--- config.mk ---
export PLATFORM = ihp-sg13g2
export DESIGN_NAME = kbd_cmd_scheduler_flat
export DESIGN_NICKNAME = d
export VERILOG_FILES = /design/src/rtl/kbd_cmd_scheduler_if.sv /design/src/rtl/kbd_cmd_scheduler.sv /design/src/flat_wrapper.sv
export SDC_FILE = /design/constraint.sdc
export NUM_CORES = 1
export LEC_CHECK = 0
export BUFFER_PORTS_ARGS = -buffer_cell sg13g2_buf_2
export CAP_MARGIN = 20
export CORE_MARGIN = 24
export CORE_UTILIZATION = 25
export DETAILED_ROUTE_END_ITERATION = 7
export SLEW_MARGIN = 40
export SYNTH_ARGS = -nofsm -noshare
export SYNTH_HDL_FRONTEND = slang
export SYNTH_SLANG_ARGS = --single-unit
--- constraint.sdc ---
create_clock -name CLOCK_50 -period 4.8 [get_ports CLOCK_50]
set_clock_uncertainty 0.15 [all_clocks]
set_input_delay 0.96 -clock CLOCK_50 [delete_from_list [all_inputs] [get_ports CLOCK_50]]
set_output_delay 0.96 -clock CLOCK_50 [all_outputs]
set_load 0.03 [all_outputs]
--- src/rtl/kbd_cmd_scheduler_if.sv ---
// Command handshake between the keyboard scheduler and the game logic.
// The scheduler is the master: it presents cmd_valid/cmd_code and the game
// logic answers with cmd_ready.
`timescale 1ns/1ps
interface kbd_cmd_scheduler_if;
    logic       cmd_valid;
    logic [3:0] cmd_code;
    logic       cmd_ready;

    modport master (
        output cmd_valid,
        output cmd_code,
        input  cmd_ready
    );

    modport slave (
        input  cmd_valid,
        input  cmd_code,
        output cmd_ready
    );
endinterface

--- src/rtl/kbd_cmd_scheduler.sv ---
// Keyboard command scheduler: decodes PS/2 make codes into 4-bit game commands,
// queues them, and issues them one at a time with a minimum spacing between
// issues. Also owns the title/run/game-over input mode.
//
// Spacing: the gap counter is reloaded with GAP_CYCLES-1 on every completed
// handshake and a new command may be loaded on the edge where the counter
// reaches (or sits at) zero. cmd_valid therefore rises at most once every
// GAP_CYCLES cycles, and GAP_CYCLES=1 gives back-to-back issue.
`timescale 1ns/1ps
module kbd_cmd_scheduler #(
    parameter int DEPTH      = 4,
    parameter int GAP_CYCLES = 16
) (
    input  logic                         CLOCK_50,
    input  logic                         reset,
    input  logic [7:0]                   scan_code,
    input  logic                         make_pulse,
    input  logic                         game_over,
    kbd_cmd_scheduler_if.master          cmd,
    output logic                         show_title,
    output logic [$clog2(DEPTH+1)-1:0]   fifo_count,
    output logic                         overflow,
    output logic [7:0]                   drop_cnt
);

    localparam int AW = $clog2(DEPTH);
    localparam int CW = $clog2(DEPTH + 1);
    localparam int GW = (GAP_CYCLES > 1) ? $clog2(GAP_CYCLES) : 1;
    localparam logic [GW-1:0] GAP_RELOAD = GW'(GAP_CYCLES - 1);
    localparam logic [CW-1:0] FULL_COUNT = CW'(DEPTH);

    typedef enum logic [1:0] {TITLE, RUN, OVER} state_t;

    state_t          state_q, state_d;
    logic [3:0]      mem_q [DEPTH];
    logic [AW-1:0]   wrPtr_q, wrPtr_d, rdPtr_q, rdPtr_d;
    logic [CW-1:0]   count_q, count_d;
    logic [GW-1:0]   gapCnt_q, gapCnt_d;
    logic            cmdValid_q, cmdValid_d;
    logic [3:0]      cmdCode_q, cmdCode_d;
    logic            overflow_q, overflow_d;
    logic [7:0]      dropCnt_q, dropCnt_d;

    logic [3:0]      keyCode;
    logic            keyHit;
    logic            flush, handshake, load, push, dropFull, dropEvent;
    logic            fifoEmpty, fifoFull;

    function automatic logic [3:0] decodeKey(input logic [7:0] code);
        case (code)
            8'h6B, 8'h1C: decodeKey = 4'd1;
            8'h74, 8'h23: decodeKey = 4'd2;
            8'h75, 8'h1D: decodeKey = 4'd3;
            8'h72, 8'h1B: decodeKey = 4'd4;
            8'h29:        decodeKey = 4'd5;
            8'h2D:        decodeKey = 4'd6;
            8'h16:        decodeKey = 4'd7;
            8'h1E:        decodeKey = 4'd8;
            8'h26:        decodeKey = 4'd9;
            default:      decodeKey = 4'd0;
        endcase
    endfunction

    assign keyCode   = decodeKey(scan_code);
    assign keyHit    = make_pulse && (keyCode != 4'd0);
    assign fifoEmpty = (count_q == '0);
    assign fifoFull  = (count_q == FULL_COUNT);

    // Mode register; reset lands on the title screen.
    always_ff @(posedge CLOCK_50 or posedge reset) begin
        if (reset) begin
            state_q <= TITLE;
        end else begin
            state_q <= state_d;
        end
    end

    // Mode transitions: any recognised key leaves the title, game_over toggles RUN/OVER.
    always_comb begin
        state_d = state_q;
        case (state_q)
            TITLE:   if (keyHit)     state_d = RUN;
            RUN:     if (game_over)  state_d = OVER;
            OVER:    if (!game_over) state_d = RUN;
            default:                 state_d = TITLE;
        endcase
    end

    // Queue, gap and output-stage next state; the RUN->OVER edge flushes everything in flight.
    always_comb begin
        flush      = (state_q == RUN) && game_over;
        handshake  = cmdValid_q && cmd.cmd_ready && !flush;
        gapCnt_d   = gapCnt_q;
        if (handshake) begin
            gapCnt_d = GAP_RELOAD;
        end else if (gapCnt_q != '0) begin
            gapCnt_d = gapCnt_q - GW'(1);
        end
        load       = (!cmdValid_q || cmd.cmd_ready) && (gapCnt_d == '0) && !fifoEmpty
                     && (state_q == RUN) && !flush;
        push       = keyHit && (state_q == RUN) && !flush && (!fifoFull || load);
        dropFull   = keyHit && (state_q == RUN) && !flush && fifoFull && !load;
        dropEvent  = dropFull || (keyHit && ((state_q == OVER) || flush));

        wrPtr_d    = push ? wrPtr_q + AW'(1) : wrPtr_q;
        rdPtr_d    = load ? rdPtr_q + AW'(1) : rdPtr_q;
        count_d    = count_q + CW'(push) - CW'(load);
        cmdValid_d = cmdValid_q;
        cmdCode_d  = cmdCode_q;
        if (flush) begin
            wrPtr_d    = '0;
            rdPtr_d    = '0;
            count_d    = '0;
            cmdValid_d = 1'b0;
            cmdCode_d  = 4'd0;
        end else if (load) begin
            cmdValid_d = 1'b1;
            cmdCode_d  = mem_q[rdPtr_q];
        end else if (handshake) begin
            cmdValid_d = 1'b0;
            cmdCode_d  = 4'd0;
        end

        overflow_d = overflow_q || dropFull;
        dropCnt_d  = (dropEvent && (dropCnt_q != 8'hFF)) ? dropCnt_q + 8'd1 : dropCnt_q;
    end

    // Control registers, all cleared immediately by the asynchronous reset.
    always_ff @(posedge CLOCK_50 or posedge reset) begin
        if (reset) begin
            wrPtr_q    <= '0;
            rdPtr_q    <= '0;
            count_q    <= '0;
            gapCnt_q   <= '0;
            cmdValid_q <= 1'b0;
            cmdCode_q  <= 4'd0;
            overflow_q <= 1'b0;
            dropCnt_q  <= 8'd0;
        end else begin
            wrPtr_q    <= wrPtr_d;
            rdPtr_q    <= rdPtr_d;
            count_q    <= count_d;
            gapCnt_q   <= gapCnt_d;
            cmdValid_q <= cmdValid_d;
            cmdCode_q  <= cmdCode_d;
            overflow_q <= overflow_d;
            dropCnt_q  <= dropCnt_d;
        end
    end

    // Queue storage needs no reset; the count decides which entries are live.
    always_ff @(posedge CLOCK_50) begin
        if (push) begin
            mem_q[wrPtr_q] <= keyCode;
        end
    end

    assign cmd.cmd_valid = cmdValid_q;
    assign cmd.cmd_code  = cmdCode_q;
    assign show_title    = (state_q == TITLE);
    assign fifo_count    = count_q;
    assign overflow      = overflow_q;
    assign drop_cnt      = dropCnt_q;

endmodule

--- src/flat_wrapper.sv ---
// flat-port wrapper written by rule: the top's interface ports become plain ports
module kbd_cmd_scheduler_flat 
#(
    parameter int DEPTH      = 4,
    parameter int GAP_CYCLES = 16
)
  (CLOCK_50, reset, scan_code, make_pulse, game_over, show_title, fifo_count, overflow, drop_cnt, cmd_cmd_valid, cmd_cmd_code, cmd_cmd_ready);
  kbd_cmd_scheduler_if cmd_i ();
  input  logic CLOCK_50;
  input  logic reset;
  input  logic [7:0] scan_code;
  input  logic make_pulse;
  input  logic game_over;
  output logic show_title;
  output logic [$clog2(DEPTH+1)-1:0] fifo_count;
  output logic overflow;
  output logic [7:0] drop_cnt;
  output wire logic [$bits(cmd_i.cmd_valid)-1:0] cmd_cmd_valid;
  output wire logic [$bits(cmd_i.cmd_code)-1:0] cmd_cmd_code;
  input wire logic [$bits(cmd_i.cmd_ready)-1:0] cmd_cmd_ready;
  assign cmd_cmd_valid = cmd_i.cmd_valid;
  assign cmd_cmd_code = cmd_i.cmd_code;
  assign cmd_i.cmd_ready = cmd_cmd_ready;
  kbd_cmd_scheduler #(.DEPTH(DEPTH), .GAP_CYCLES(GAP_CYCLES)) u_core (.CLOCK_50(CLOCK_50), .reset(reset), .scan_code(scan_code), .make_pulse(make_pulse), .game_over(game_over), .cmd(cmd_i), .show_title(show_title), .fifo_count(fifo_count), .overflow(overflow), .drop_cnt(drop_cnt));
endmodule
==> qor.txt, run 1 <==
H-Tree Depth -> 3
share of the synthesized area in the top cell type -> 48.4%
number of setup buffers added after CTS -> 0
switching fraction of total power -> 22.1%
Ports -> 31
FF-to-FF setup slack -> 3.01 ns
maxcap violations -> 0
nets -> 315
# rows -> 34
clock buffer depth -> 2
via count -> 1,956
Pre-Repair DR Iteration Count -> 4
first-pass GRT wire length -> 12,700 um
Yosys cell types -> 31
Crit path max-delay family -> simple AND/OR/NAND/NOR gates
synth warn -> 1
initial antenna violation count -> 0
Worst Hold Slack -> 0.141 ns
FF-to-FF path depth -> 6
largest net degree at the start of global routing -> 9
most common cell after layout, fill and taps aside -> dfrbpq_1
Synth area leader -> dfrbpq_1
unrepaired setup endpoints after global routing -> no
Fin. Hold Viols -> 0
Lkg Pwr -> 769 nW
CP Max Fanout -> 8
vias in the first global route -> 1,994
Critical R2R Launch -> u_core.cmd.cmd_valid
Tcrit/Tclk final -> 50.6%
VDD IR max -> 0.00143 V
Final Util -> 28.7%
Worst path depth -> 8
DR WL Metal3 -> 3550 um
WL final -> 7670 um
max-fanout violation count -> 0
Avg WL per Cell -> 25.2 um
Sequential Power Share -> 64.5%
Worst Tran Pin Value -> 0.352 ns
CTS tree -> done
cells after synthesis -> 246
CP Data Required Time -> 4.76 ns
ratio of cells with drive above 1 in the final layout -> 13.4%
Num CTS Buffers -> 9
hold buffers post-CTS -> 0
Initial Utilization -> 25.7%
Post-CTS Resized -> 0
die height -> 180 um
clock power share -> 17.3%
port buffer count -> 30
fmax -> 411 MHz
CP dominant cell by count -> nor4_1
Iteration-0 DRC Markers -> 135
clock-pin slew on the worst setup and hold paths -> 0.04 ns
Core ar. -> 16,900 um^2
CP bufs+invs -> 2
die area -> 32,400 um^2
GRT Util Overall -> 3.49%
hold path depth -> 1
Slew Viols, Final -> 0
Worst Path Arrival -> 2.39 ns
syn avg cell area -> 17.7 um^2
Post-Layout Cell Count -> 305
TAP cells -> 0
Residual DRC -> 0
critical path's slowest cell -> nand4_1
Clock Latency Late Sink -> 0.23 ns
Routed Antenna Nets -> 0
die width -> 180 um
ANT cells -> 0
Layout area overhead -> 11.7%
post-synthesis sequential area ratio -> 48.4%
Root Buffer -> buf_4
HP Start -> u_core.overflow
setup TNS -> 0 ns
commonest cells after routing, fill and taps aside -> 43 x dfrbpq_1, 30 x buf_2, 20 x nand2_1
HPWL Detailed -> 6030 um
clock sinks -> 43
P per Cell Area -> 181 nW/um^2
Tot Pwr -> 880 uW
Metal2 wire length -> 4020 um
FF-to-FF End -> u_core.drop_cnt[3]
worst-path cell chain -> buf_2 > nand2b_1 > nor4_1 > nor4_1 > nand3b_1 > buf_1 > nand4_1 > mux2_1
CP endpoint kind -> register
minimum clock period -> 2.43 ns
Worst setup SP type -> primary input
Final Wtd Congestion -> 0.487
worst hold path type -> register to register
Post-Place Cells -> 291
switching power total -> 194 uW
top cells by area, synth -> dfrbpq_1 48%, mux2_1 7.5%, o21ai_1 3.8%
post-synthesis sequential element count -> 43
filler cell count -> 1,140
grt total ovfl -> 0
CP Class -> primary input to register
Pint -> 685 uW
Slew HR -> 86.0%
crit-path max cell delay -> 0.36 ns
post-synthesis cell area -> 4350 um^2
Worst Hold End -> u_core.overflow
status -> finished clean
Metal4 Routed Length -> 105 um
number of vias per cell -> 6.41
# setup viols final -> 0
combinational fraction of design power -> 18.2%
synthesized netlist by cell type:
cell and count:
and4_1 5, mux2_1 18, and2_1 3, mux4_1 4
buf_4 1, nand2_1 20, a21o_1 4, buf_1 3
a22oi_1 3, nand4_1 6, buf_2 3, tiehi 1
xnor2_1 10, nor3_1 7, xor2_1 1, nor4_1 9
nand2b_2 2, inv_1 9, dfrbpq_1 43, nor2_1 15
or4_1 3, nor2b_1 8, a221oi_1 2, nand2b_1 11
nand3b_1 5, a21oi_1 8, buf_8 1, or2_1 5
o21ai_1 18, nand3_1 14, and3_1 4
per-stage QoR:
stage	setup slack, ns	area (um^2)
after floorplan	2.55	4460
after global placement	2.14	4700
after detailed placement	2.14	4700
after CTS	2.38	4860
after global routing	2.20	4860
final	2.37	4860
final cells by class:
cell class	instances	area [um^2]	area share [%]
clock buffer	9	131	2.69
timing repair buffer	38	330	6.80
multi-input combinational	185	2100	43.2
sequential	43	2110	43.4
clock inverter	5	27.2	0.560
tie	16	116	2.39
inverter	9	49.0	1.01
power groups by stage:
stage / Clock [mW] / Sequential (mW) / Combinational (mW)
2_1_floorplan: 0 / 0.571 / 0.126
3_5_place_dp: 0 / 0.573 / 0.160
3_3_place_gp: 0 / 0.572 / 0.157
6_report: 0.152 / 0.568 / 0.160
5_1_grt: 0.172 / 0.572 / 0.178
4_1_cts: 0.158 / 0.567 / 0.161
cell families (layout without fill, tap and decap cells):
group	Yosys count	after routing	share of synthesized area, %
AOI/OAI and AO/OA	35	35	8.01
muxes	22	22	11.0
xor gates and xnor gates	11	11	3.67
and+or+nand+nor	117	117	25.6
DFF	43	43	48.4
other	1	16	0.167
buffers and inverters	17	61	3.13
layer usage:
layer   vias up  global-route usage, %  share of wire, %
Metal5        -                      0                 0
Metal4        0                      0               1.4
Metal3       34                   5.65                46
Metal2      904                   8.63                52
Metal1     1018                      -                 -
registers in the layout (all words and copies together) (netlist names), 2 cells and up:
name and flops:
u_core.fifo_count 3, u_core.cmd.cmd_code 4, u_core.drop_cnt 8, u_core.state_q 2, u_core.rdPtr_q 2, u_core.mem_q 16
u_core.gapCnt_q 4, u_core.wrPtr_q 2
worst max path at each step:
stage / end / slack (ns) / startpoint
floorplan: u_core.mem_q[0][0] / 2.55 / scan_code[7]
global placement: u_core.mem_q[2][3] / 2.14 / scan_code[3]
detailed placement: u_core.mem_q[2][0] / 2.14 / scan_code[3]
CTS: u_core.mem_q[2][0] / 2.38 / scan_code[3]
global route: u_core.mem_q[2][0] / 2.20 / scan_code[3]
finish: u_core.mem_q[2][0] / 2.37 / scan_code[3]
(Power assumes the default switching activity.)
==> inputs of run 2 (changes only) <==
--- a/config.mk
+++ b/config.mk
@@ -5,6 +5,7 @@
 export SDC_FILE = /design/constraint.sdc
 export NUM_CORES = 1
 export LEC_CHECK = 0
+export ABC_AREA = 1
 export BUFFER_PORTS_ARGS = -buffer_cell sg13g2_buf_2
 export CAP_MARGIN = 20
 export CORE_MARGIN = 24
==> constraint.sdc (replaced) <==
create_clock -name CLOCK_50 -period 2.44 [get_ports CLOCK_50]
set_clock_uncertainty 0.15 [all_clocks]
set_input_delay 0.488 -clock CLOCK_50 [delete_from_list [all_inputs] [get_ports CLOCK_50]]
set_output_delay 0.488 -clock CLOCK_50 [all_outputs]
set_load 0.03 [all_outputs]
==> qor.txt, run 2 <==
most common cell after layout, fill and taps aside -> nand2_1
die width -> 180 um
clock-pin slew on the worst setup and hold paths -> 0.04 ns
Final Util -> 29.0%
Ports -> 31
cells after synthesis -> 301
status -> finished clean
Root Buffer -> buf_4
Synth area leader -> dfrbpq_1
DR WL Metal3 -> 3360 um
initial antenna violation count -> 0
CP Data Required Time -> 2.40 ns
Avg WL per Cell -> 20.8 um
Clock Latency Late Sink -> 0.23 ns
CTS tree -> done
unrepaired setup endpoints after global routing -> no
Lkg Pwr -> 767 nW
FF-to-FF End -> u_core.drop_cnt[0]
post-synthesis compound-gate area fraction -> 11.9%
ratio of cells with drive above 1 in the final layout -> 22.3%
number of vias per cell -> 5.25
Biggest register -> u_core.mem_q
Fin. Hold Viols -> 0
Yosys cell types -> 30
most common cell in the netlist -> nand2_1
synth warn -> 1
Residual DRC -> 0
die height -> 180 um
CP dominant cell by count -> nand2_2
Worst Path Arrival -> 1.90 ns
Core ar. -> 17,000 um^2
vias in the first global route -> 2,015
Commonest cells post-synth -> 51 x nand2_1, 43 x dfrbpq_1, 41 x inv_1, 38 x o21ai_1, 19 x nor2_1
Tcrit/Tclk final -> 79.3%
WL final -> 7530 um
post-synthesis simple-gate area fraction -> 28.8%
CP Class -> primary input to register
number of setup buffers added after CTS -> 0
fmax -> 517 MHz
CP endpoint kind -> register
mux contribution to synthesized area -> 0%
max reg flops -> 16
H-Tree Depth -> 3
Worst Hold End -> u_core.overflow
first-pass GRT wire length -> 12,300 um
main combinational cell family by area after synthesis -> simple AND/OR/NAND/NOR gates
ANT cells -> 0
Worst Tran Pin Value -> 0.279 ns
Final Wtd Congestion -> 0.472
Worst setup SP type -> primary input
XOR/XNOR Fraction of Synth Area -> 3.31%
maxcap violations -> 0
clock buffer depth -> 2
# rows -> 34
grt total ovfl -> 0
setup TNS -> 0 ns
post-synthesis cell area -> 4390 um^2
max-fanout violation count -> 0
critical path's slowest cell -> buf_1
TAP cells -> 0
Slew HR -> 88.9%
worst hold path type -> register to register
nets -> 373
hold path depth -> 1
ys flop type -> dfrbpq_1
minimum clock period -> 1.94 ns
commonest cells after routing, fill and taps aside -> 51 x nand2_1, 46 x inv_1, 43 x dfrbpq_1
P per Cell Area -> 410 nW/um^2
die area -> 32,600 um^2
Critical R2R Launch -> u_core.gapCnt_q[1]
worst-path cell chain -> buf_2 > inv_2 > nand2_1 > nor2_1 > nand2b_1 > nand2_1 > nand2b_2 > nand2_2 > nor2b_2 > nand2_2 > nand2_2 > nor2b_2 > nand2b_1 > o21ai_1 > nand2_2 > buf_1 > xnor2_1
clock sinks -> 43
VDD IR max -> 0.00627 V
# setup viols final -> 0
Crit path max-delay family -> simple AND/OR/NAND/NOR gates
crit-path max cell delay -> 0.18 ns
Iteration-0 DRC Markers -> 96
Metal2 wire length -> 4110 um
Post-CTS Resized -> 0
HPWL Detailed -> 6120 um
Pre-Repair DR Iteration Count -> 4
hold buffers post-CTS -> 0
post-synthesis sequential element count -> 43
Routed Antenna Nets -> 0
CP Max Fanout -> 8
port buffer count -> 30
Layout area overhead -> 12.1%
post-synthesis sequential area ratio -> 48.0%
Metal4 Routed Length -> 62 um
CP bufs+invs -> 3
top cells by area, synth -> dfrbpq_1 48%, nand2_1 8.4%, o21ai_1 7.9%
via count -> 1,904
Slew Viols, Final -> 0
FF-to-FF setup slack -> 0.65 ns
GRT Util Overall -> 3.28%
syn avg cell area -> 14.6 um^2
HP Start -> u_core.overflow
Initial Utilization -> 25.9%
largest net degree at the start of global routing -> 9
FF-to-FF path depth -> 11
share of the synthesized area in the top cell type -> 48.0%
Num CTS Buffers -> 9
run 2: changes by cell type in the layout (fill, tap and decap cells not counted), sizes merged, moves of 5 or more:
cell    change
nand2      +46
inv        +38
o21ai      +20
mux2       -18
nor2       +11
nor4        -9
nor3        +8
nand4       -6
and4        -5
nand2b      -5
or2         -5
run 2: cell type report:
| class | count | area [um^2] |
|---|---|---|
| tie | 16 | 116 |
| fill | 1171 | 12000 |
| sequential | 43 | 2110 |
| clock buffer | 9 | 131 |
| timing repair buffer | 38 | 330 |
| clock inverter | 5 | 27.2 |
| inverter | 47 | 274 |
| multi-input combinational | 205 | 1930 |
run 2: worst max path at each step:
stage | from | to | slack, ns | cells past startpoint
5_1_grt | scan_code[5] | u_core.drop_cnt[4] | 0.29 | 16
6_report | scan_code[5] | u_core.drop_cnt[0] | 0.50 | 17
2_1_floorplan | scan_code[2] | u_core.mem_q[3][0] | 0.72 | 16
3_5_place_dp | scan_code[5] | u_core.drop_cnt[0] | 0.24 | 17
3_3_place_gp | scan_code[6] | u_core.drop_cnt[0] | 0.30 | 15
4_1_cts | scan_code[5] | u_core.drop_cnt[0] | 0.49 | 17
run 2: per-stage QoR:
stage	setup slack (ns)	instances	power, mW	cell area (um^2)	hold WS (ns)
floorplan	0.715	316	1.58	4490	0.119
global placement	0.304	349	1.73	4760	0.126
detailed placement	0.240	349	1.74	4760	0.125
CTS	0.489	363	2.04	4920	0.138
global route	0.286	363	2.13	4920	0.146
finish	0.504	363	2.02	4920	0.135
run 2: report_power, final:
group | switching (mW) | internal [mW] | total (mW)
sequential | 0.0681 | 1.14 | 1.21
combinational | 0.306 | 0.204 | 0.510
clock | 0.158 | 0.142 | 0.300
run 2: cell families (layout without fill, tap and decap cells):
group,count (synthesis),after routing
simple gates,140,140
other cells,1,16
buf+inv,52,99
flops,43,43
compound gates,55,55
xor+xnor,10,10
run 2: metal layers:
metal   GRT usage, %  up-vias  part of all wire (%)
Metal1             -     1089                     -
Metal5             0        -                     0
Metal3          5.56       14                    45
Metal2          7.77      801                    55
Metal4             0        0                  0.82
run 2: worst register-to-register path, stage delays in order (launching register included):
cell and delay (ns):
dfrbpq_1 0.21, nor3_2 0.15, a21oi_1 0.11, nand2_1 0.06
nor2_2 0.05, nand2_2 0.05, nand3_1 0.15, nand2b_1 0.17
o21ai_1 0.13, nand2_2 0.15, buf_1 0.18, xnor2_1 0.12
==> inputs of run 3 (changes only) <==
==> constraint.sdc (replaced) <==
create_clock -name CLOCK_50 -period 1.9 [get_ports CLOCK_50]
set_clock_uncertainty 0.15 [all_clocks]
set_input_delay 0.38 -clock CLOCK_50 [delete_from_list [all_inputs] [get_ports CLOCK_50]]
set_output_delay 0.38 -clock CLOCK_50 [all_outputs]
set_load 0.03 [all_outputs]
==> qor.txt, run 3 (same netlist as run 2, synthesis figures left out) <==
status -> finished clean
crit path from -> u_core.gapCnt_q[1]
Root Buffer -> buf_4
via count -> 1,960
Residual DRC -> 0
Lkg Pwr -> 759 nW
Metal2 wire length -> 4060 um
FF-to-FF path depth -> 11
WL final -> 7640 um
die area -> 32,600 um^2
Tcrit/Tclk final -> 89.2%
Avg WL per Cell -> 20.7 um
CP bufs+invs -> 1
Slew HR -> 89.9%
# setup viols final -> 0
crit-path max cell delay -> 0.20 ns
CP endpoint kind -> register
ratio of cells with drive above 1 in the final layout -> 23.0%
VDD IR max -> 0.00916 V
minimum clock period -> 1.69 ns
CP Class -> register to register
die height -> 180 um
Routed Antenna Nets -> 0
Initial Utilization -> 25.9%
clock sinks -> 43
Num CTS Buffers -> 9
# rows -> 34
Final Wtd Congestion -> 0.467
maxcap violations -> 0
clock buffer depth -> 2
fmax -> 590 MHz
Pre-Repair DR Iteration Count -> 4
clock-pin slew on the worst setup and hold paths -> 0.05 ns
Critical Path Sink -> u_core.drop_cnt[2]
Register Area -> 2110 um^2
Final Util -> 29.6%
Tot Pwr -> 2.61 mW
Ports -> 31
die width -> 180 um
Worst Path Arrival -> 1.65 ns
grt total ovfl -> 0
Crit path max-delay family -> simple AND/OR/NAND/NOR gates
worst hold path type -> register to register
CTS tree -> done
commonest cells after routing, fill and taps aside -> 51 x nand2_1, 46 x inv_1, 43 x dfrbpq_1
Worst Tran Pin Value -> 0.253 ns
Multi-input gate area -> 1930 um^2
post-route cell area -> 5020 um^2
FF-to-FF setup slack -> 0.21 ns
Critical R2R Launch -> u_core.gapCnt_q[1]
Biggest register -> u_core.mem_q
Fin. Hold Viols -> 0
number of setup buffers added after CTS -> 0
Worst path depth -> 11
CP Max Fanout -> 8
Worst setup SP type -> register
DR WL Metal3 -> 3550 um
max-fanout violation count -> 0
most common cell after layout, fill and taps aside -> nand2_1
CP Data Required Time -> 1.85 ns
largest net degree at the start of global routing -> 9
FF-to-FF End -> u_core.drop_cnt[2]
critical path's slowest cell -> dfrbpq_1
post-placement cell area -> 4860 um^2
filler cell count -> 1,174
hold buffers post-CTS -> 0
GRT Util Overall -> 3.22%
Post-Place Cells -> 356
initial antenna violation count -> 0
worst-path cell chain -> nor3_2 > a21oi_1 > nand2_1 > nor2_2 > nand2_2 > nand3_1 > nand2b_1 > o21ai_1 > nand2_2 > buf_2 > o21ai_1
H-Tree Depth -> 3
Worst Hold Slack -> 0.150 ns
TAP cells -> 0
HPWL Detailed -> 6220 um
Post-CTS Resized -> 0
P per Cell Area -> 520 nW/um^2
Layout area overhead -> 14.4%
unrepaired setup endpoints after global routing -> no
number of vias per cell -> 5.30
vias in the first global route -> 2,037
ANT cells -> 0
Metal4 Routed Length -> 33 um
max reg flops -> 16
Clock Latency Late Sink -> 0.23 ns
port buffer count -> 30
Post-Layout Cell Count -> 370
Core ar. -> 17,000 um^2
Iteration-0 DRC Markers -> 65
nets -> 380
first-pass GRT wire length -> 12,000 um
Slew Viols, Final -> 0
-- run 3: through the flow --
| step | setup TNS (ns) | setup WS, ns |
|---|---|---|
| finish | 0 | 0.206 |
| global route | 0 | 0.0633 |
| CTS | 0 | 0.193 |
| detailed placement | -0.0201 | -0.00953 |
| global placement | -0.000368 | -0.000245 |
| floorplan | 0 | 0.283 |
-- run 3: where the power goes --
part	internal, mW	switching [mW]
clock	0.182	0.211
combinational	0.265	0.400
sequential	1.46	0.0883
total	1.91	0.699
-- run 3: cell type report --
| type | count | share of cell area, % |
|---|---|---|
| Clock inverter | 5 | 0.542 |
| Clock buffer | 9 | 2.60 |
| Sequential cell | 43 | 42.0 |
| Multi-Input combinational cell | 205 | 38.5 |
| Timing Repair Buffer | 45 | 8.61 |
| Tie cell | 16 | 2.31 |
| Inverter | 47 | 5.46 |
-- run 3: metal layers --
metal	track usage (%)	vias up	share of wire, %
Metal3	5.71	10	46
Metal1	-	1109	-
Metal2	7.32	841	53
Metal4	0	0	0.43
Metal5	0	-	0
-- run 3: worst min path at each step --
stage	slack, ns	from	cells past startpoint	end
after detailed placement	0.14	u_core.mem_q[1][3]	2	u_core.mem_q[1][3]
after global placement	0.13	u_core.overflow	1	u_core.overflow
after global routing	0.16	u_core.mem_q[1][3]	2	u_core.mem_q[1][3]
final	0.15	u_core.overflow	1	u_core.overflow
after CTS	0.16	u_core.mem_q[1][3]	2	u_core.mem_q[1][3]
after floorplan	0.12	u_core.mem_q[1][0]	2	u_core.mem_q[1][0]
